--- src/rtl/bp_pkg.sv ---
// bp_pkg: shared 2-bit saturating counter encodings for the branch predictor.
package bp_pkg;
    localparam logic [1:0] CTR_SNT   = 2'b00;
    localparam logic [1:0] CTR_WNT   = 2'b01;
    localparam logic [1:0] CTR_WT    = 2'b10;
    localparam logic [1:0] CTR_ST    = 2'b11;
    localparam logic [1:0] CTR_RESET = CTR_WNT;
    localparam logic [1:0] CTR_ALLOC = CTR_WT;
endpackage

--- src/rtl/bp_sat_counter.sv ---
// bp_sat_counter: combinational next state of a 2-bit saturating direction counter.
module bp_sat_counter
    import bp_pkg::*;
(
    input  logic [1:0] ctr_i,
    input  logic       taken_i,
    output logic [1:0] ctr_next_o
);
    always_comb
        ctr_next_o = taken_i ? ((ctr_i == CTR_ST)  ? CTR_ST  : ctr_i + 2'd1)
                             : ((ctr_i == CTR_SNT) ? CTR_SNT : ctr_i - 2'd1);
endmodule

--- src/rtl/branch_predictor.sv ---
// branch_predictor: direct-mapped BTB with 2-bit counters, combinational lookup,
// execute-stage training, mispredict detection and performance counters.
module branch_predictor
    import bp_pkg::*;
#(
    parameter int ENTRIES = 16,
    parameter int CNT_W   = 16
) (
    input  logic             clk,
    input  logic             reset_n,
    input  logic [31:0]      PCF,
    output logic             PredTakenF,
    output logic [31:0]      PredTargetF,
    input  logic             BranchE,
    input  logic [31:0]      PCE,
    input  logic             TakenE,
    input  logic [31:0]      TargetE,
    input  logic             PredTakenE,
    input  logic [31:0]      PredTargetE,
    output logic             MispredictE,
    output logic [31:0]      CorrectPCE,
    output logic [CNT_W-1:0] BranchCount,
    output logic [CNT_W-1:0] MispredCount
);
    localparam int IDX_W = $clog2(ENTRIES);
    localparam int TAG_W = 30 - IDX_W;

    logic             valid_q  [ENTRIES];
    logic [TAG_W-1:0] tag_q    [ENTRIES];
    logic [31:0]      target_q [ENTRIES];
    logic [1:0]       ctr_q    [ENTRIES];
    logic [CNT_W-1:0] branch_cnt_q, mispred_cnt_q;

    logic [IDX_W-1:0] f_idx, e_idx;
    logic [TAG_W-1:0] f_tag, e_tag;
    logic             f_hit, e_hit;
    logic [1:0]       ctr_d;
    logic             unused_pc;

    assign unused_pc = ^{PCF[1:0], PCE[1:0]};
    assign f_idx = PCF[IDX_W+1:2];
    assign f_tag = PCF[31:IDX_W+2];
    assign e_idx = PCE[IDX_W+1:2];
    assign e_tag = PCE[31:IDX_W+2];
    assign f_hit = valid_q[f_idx] && tag_q[f_idx] == f_tag;
    assign e_hit = valid_q[e_idx] && tag_q[e_idx] == e_tag;

    // Lookup reads registered state only, so a same-cycle update is not bypassed.
    assign PredTakenF   = f_hit && ctr_q[f_idx][1];
    assign PredTargetF  = PredTakenF ? target_q[f_idx] : '0;
    assign MispredictE  = BranchE && (PredTakenE != TakenE || (TakenE && PredTargetE != TargetE));
    assign CorrectPCE   = TakenE ? TargetE : PCE + 32'd4;
    assign BranchCount  = branch_cnt_q;
    assign MispredCount = mispred_cnt_q;

    bp_sat_counter u_ctr (
        .ctr_i      (ctr_q[e_idx]),
        .taken_i    (TakenE),
        .ctr_next_o (ctr_d)
    );

    always_ff @(posedge clk or negedge reset_n) begin
        if (!reset_n) begin
            for (int i = 0; i < ENTRIES; i++) begin
                valid_q[i]  <= 1'b0;
                tag_q[i]    <= '0;
                target_q[i] <= '0;
                ctr_q[i]    <= CTR_RESET;
            end
            branch_cnt_q  <= '0;
            mispred_cnt_q <= '0;
        end else begin
            if (BranchE) begin
                branch_cnt_q <= branch_cnt_q + CNT_W'(1);
                if (e_hit) begin
                    ctr_q[e_idx] <= ctr_d;
                    if (TakenE) target_q[e_idx] <= TargetE;
                end else if (TakenE) begin
                    valid_q[e_idx]  <= 1'b1;
                    tag_q[e_idx]    <= e_tag;
                    target_q[e_idx] <= TargetE;
                    ctr_q[e_idx]    <= CTR_ALLOC;
                end
            end
            if (MispredictE) mispred_cnt_q <= mispred_cnt_q + CNT_W'(1);
        end
    end
endmodule

--- config.mk ---
export PLATFORM = asap7
export DESIGN_NAME = branch_predictor
export DESIGN_NICKNAME = d
export VERILOG_FILES = /design/src/rtl/bp_pkg.sv /design/src/rtl/bp_sat_counter.sv /design/src/rtl/branch_predictor.sv
export SDC_FILE = /design/constraint.sdc
export NUM_CORES = 2
export LEC_CHECK = 0
export BUFFER_PORTS_ARGS = -buffer_cell BUFx4_ASAP7_75t_R
export CAP_MARGIN = 10
export CORE_MARGIN = 1.2
export CORE_UTILIZATION = 30
export CORNER = TC
export CTS_CLUSTER_SIZE = 8
export DETAILED_ROUTE_END_ITERATION = 6
export HOLD_SLACK_MARGIN = 10.0
export PLACE_DENSITY_LB_ADDON = 0.1
export REMOVE_ABC_BUFFERS = 1
export SLEW_MARGIN = 20
export SYNTH_ARGS = -nofsm -noshare
export SYNTH_HDL_FRONTEND = slang
export SYNTH_HIERARCHICAL = 1
export SYNTH_MINIMUM_KEEP_SIZE = 0
export SYNTH_SLANG_ARGS = --single-unit
--- constraint.sdc ---
# times in ps, capacitances in fF
create_clock -name clk -period 650 [get_ports clk]
set_clock_uncertainty 15 [all_clocks]
set_input_delay 32.5 -clock clk [delete_from_list [all_inputs] [get_ports clk]]
set_output_delay 32.5 -clock clk [all_outputs]
set_load 2 [all_outputs]
==> metrics.log <==
[metrics] post-synthesis register bit count: 1008
[metrics] worst-case vdd ir drop: 3690 uV
[metrics] number of ports placed on the die boundary: 231
[metrics] Port Buffer Count: 228
[metrics] Slew HR: 17.9%
[metrics] LEAKAGE: 796 nW
[metrics] global placement routability congestion: 0.579
[metrics] internal cell power: 5.31 mW
[metrics] Overall Power: 7.29 mW
[metrics] PnR worst setup slack: 1.20 ps
[metrics] wire length the detailed router placed on M2: 13.5 mm
[metrics] die boundary width: 56.7 um
[metrics] Cell Pwr Density: 6890 nW/um^2
[metrics] Worst Path Class, Setup: flop to flop
[metrics] area occupied by multi-input gates: 423 sq um
[metrics] area fraction of the dominant cell type after synthesis: 43.2%
[metrics] Inst Count DP: 8279
[metrics] total number of yosys warnings: 33
[metrics] clock latency on the worst-skew pair: 125 ps
[metrics] clock buffer depth: 4
[metrics] Max Fanout on Critical Path: 68
[metrics] placed wire-length estimate after detailed placement: 20.6 mm
[metrics] sequential share of power: 33.8%
[metrics] detailed-route vias per instance: 8.30
[metrics] maximum operating frequency: 1540 MHz
[metrics] clock net sink count: 1008
[metrics] data arrival time of the critical path: 741 ps
[metrics] Setup Slack @ Placement: 4.92 ps
[metrics] ys async rst share: 100%
[metrics] most common library cells after synthesis: 1036 x AO21x1_ASAP7_75t_R, 1008 x DFFASRHQNx1_ASAP7_75t_R, 703 x INVx1_ASAP7_75t_R
[metrics] clock-pin slew reported for the worst setup and hold paths after clock tree synthesis: 11 ps
[metrics] share of the yosys chip area belonging to registers: 43.2%
[metrics] Main synth FF type: DFFASRHQNx1_ASAP7_75t_R
[metrics] crit path launch type: flop
[metrics] transition time at the pin with the least slew margin: 263 ps
[metrics] clock tree from TritonCTS: built
[metrics] initial drt markers: 1893
[metrics] unrepaired setup endpoints after global routing: yes
[metrics] proportion of layout cells with a drive suffix above 1: 24.9%
[metrics] setup TNS: 0 ps
[metrics] count leader, synth: AO21x1_ASAP7_75t_R
[metrics] Min Clock Period, post-route: 649 ps
[metrics] classification of the worst-slack hold path: primary input to flop
[metrics] maximum level of the CTS H-tree: 4
[metrics] clock group share of total power: 43.7%
[metrics] first-pass iteration count of the detailed router: 4
[metrics] largest net degree at the start of global routing: 99
[metrics] diode insertion count for antenna repair: 0
[metrics] Post-Syn Area per Cell: 0.131 sq um
[metrics] reported max-cap violation count: 0
[metrics] final routed wire length divided by cell count: 3.78 um
[metrics] count of final setup violators: 0
[metrics] vias in the first global route: 60700
[metrics] power share of the combinational group: 22.5%
[metrics] combined flip-flop and latch cell area: 382 sq um
[metrics] TritonCTS Buffers: 151
[metrics] layout overhead on the synthesized area: 19.5%
[metrics] post-synthesis instance area: 885 sq um
[metrics] grt ovf: 0
[metrics] post-route insts no fill: 8798
[metrics] total global-route track usage: 11.9%
[metrics] Final Routed Wirelength: 33.2 mm
[metrics] routed via count: 73000
[metrics] CTS root buffer: BUFx16f_ASAP7_75t_R
[metrics] Die Ht: 56.7 um
[metrics] main area contributors after synthesis: DFFASRHQNx1_ASAP7_75t_R 43%, AO21x1_ASAP7_75t_R 10%, OA211x2_ASAP7_75t_R 8.7%
[metrics] post-synthesis cell count: 6763
[metrics] Routed M4 length: 3.06 mm
[metrics] site row count: 200
[metrics] number of fill cells in the layout: 14600
[metrics] initial cell density of the core: 30.2%
[metrics] total DRC errors in the routed layout: 0
[metrics] result of the run: complete, no violations
[metrics] crit share post-route: 99.8%
[metrics] total net switching power: 1.98 mW
[metrics] Critical Path RT: 742 ps
[metrics] kind of end point of the critical path: flop
[metrics] Final Hold Fails: 0
[metrics] number of antenna-violating nets in the routed design: 0
[metrics] number of max-slew violations in the final report: 0
[metrics] library cell occupying the most area in the post-synthesis netlist: DFFASRHQNx1_ASAP7_75t_R
[metrics] wire length on M3: 16.0 mm
[metrics] total die area: 3220 sq um
[metrics] distinct cell type count of the synthesized netlist: 41
[metrics] number of nets in the final layout: 8323
[metrics] area of the core: 2930 sq um
[metrics] Finished Core Util: 36.1%
[metrics] global-route wire length before repair: 44.9 mm
[metrics] fraction of power spent switching nets: 27.2%
layer usage:
metal  track usage (%)  share of wire, %  vias up
M1                   -                 -    24600
M6                   0                 0        0
M5                1.68               2.0        0
M3                24.1                48     4375
M4                3.20               9.2      472
M2                29.0                41    43600
M7                   0                 0        -
kinds of logic (layout without fill, tap and decap cells):
kind of cell    after synthesis  after routing  synth area share [%]
simple gates               2293           2293                  23.1
compound gates             2000           2000                  23.0
buf+inv                    1366           1792                  9.07
flops                      1008           1008                  43.2
xor+xnor                     93             93                  1.69
fa+ha+maj                     2              2                0.0296
other cells                   1           1008               0.00494
per-stage QoR:
stage          cell area [sq um]  hold slack (ps)
6_report                    1060             32.2
5_1_grt                     1060             23.6
4_1_cts                     1050             10.1
3_5_place_dp                 961             29.6
3_3_place_gp                 960             41.4
2_1_floorplan                880            -9.17
state kept, by name, indices dropped and copies added, names as in the netlist:
| register | count |
|---|---|
| target_q | 512 |
| tag_q | 416 |
| ctr_q | 32 |
| BranchCount | 16 |
| MispredCount | 16 |
| valid_q | 16 |
critical path, cell delays in order (launching register included):
cell                     delay, ps
DFFASRHQNx1_ASAP7_75t_R         70
NAND2x1_ASAP7_75t_R             12
OA211x2_ASAP7_75t_R             41
OA211x2_ASAP7_75t_R             33
OR4x1_ASAP7_75t_R               39
OR5x1_ASAP7_75t_R               54
OR5x1_ASAP7_75t_R               59
OR4x1_ASAP7_75t_R               41
OR5x1_ASAP7_75t_R               51
BUFx4f_ASAP7_75t_R              38
BUFx10_ASAP7_75t_R              37
AND3x1_ASAP7_75t_R              41
BUFx2_ASAP7_75t_R               19
AO21x1_ASAP7_75t_R              21
BUFx2_ASAP7_75t_R               18
layout by cell type (no fill, tap or decap), types with 26 or more instances in the layout:
master / count
BUFx2_ASAP7_75t_R: 337
AOI21x1_ASAP7_75t_R: 122
INVx1_ASAP7_75t_R: 699
DFFASRHQNx1_ASAP7_75t_R: 1008
NAND2x1_ASAP7_75t_R: 656
OA21x2_ASAP7_75t_R: 98
OR4x1_ASAP7_75t_R: 44
AND2x2_ASAP7_75t_R: 56
XNOR2x2_ASAP7_75t_R: 67
NOR2x1_ASAP7_75t_R: 603
XOR2x2_ASAP7_75t_R: 26
AND3x1_ASAP7_75t_R: 538
OAI21x1_ASAP7_75t_R: 45
BUFx24_ASAP7_75t_R: 144
BUFx4_ASAP7_75t_R: 209
OA211x2_ASAP7_75t_R: 658
OR3x1_ASAP7_75t_R: 312
BUFx6f_ASAP7_75t_R: 124
BUFx3_ASAP7_75t_R: 207
TIEHIx1_ASAP7_75t_R: 1008
AO21x1_ASAP7_75t_R: 1035
cell type report:
cell class                      instances  area share [%]
Clock buffer                          155            6.22
Clock inverter                          4          0.0992
Inverter                              706            2.94
Multi-Input combinational cell       4388            40.0
Sequential cell                      1008            36.1
Tap cell                              602            1.66
Tie cell                             1008            4.17
Timing Repair Buffer                  927            8.81
final timing paths:
kind | startpoint | to | slack, ps | cells after the start
worst min-delay path | PCE[6] | tag_q[26] | 32 | 6
min in group asynchronous | reset_n | tag_q[230] | 36 | 8
worst max register to register | tag_q[252] | tag_q[84] | 1 | 14
worst min register to register | ctr_q[12] | ctr_q[12] | 41 | 1
worst max-delay path | tag_q[252] | tag_q[84] | 1 | 14
max in group asynchronous | reset_n | target_q[508] | 341 | 10
power groups by stage:
stage / clock (mW) / sequential [mW] / combinational [mW]
2_1_floorplan: 0 / 2.46 / 1.18
3_3_place_gp: 0 / 2.49 / 1.55
3_5_place_dp: 0 / 2.49 / 1.56
4_1_cts: 3.21 / 2.47 / 1.63
5_1_grt: 3.29 / 2.49 / 1.72
6_report: 3.19 / 2.46 / 1.64
timing repair:
action                                  in CTS  in global routing
pin swaps                                    0                  1
hold buffers                               338                  0
setup buffers                                8                  4
endpoints found under the setup margin      32                 33
hold endpoints to repair                  1350                  0
cloned                                       1                  0
(Power assumes the default switching activity.)
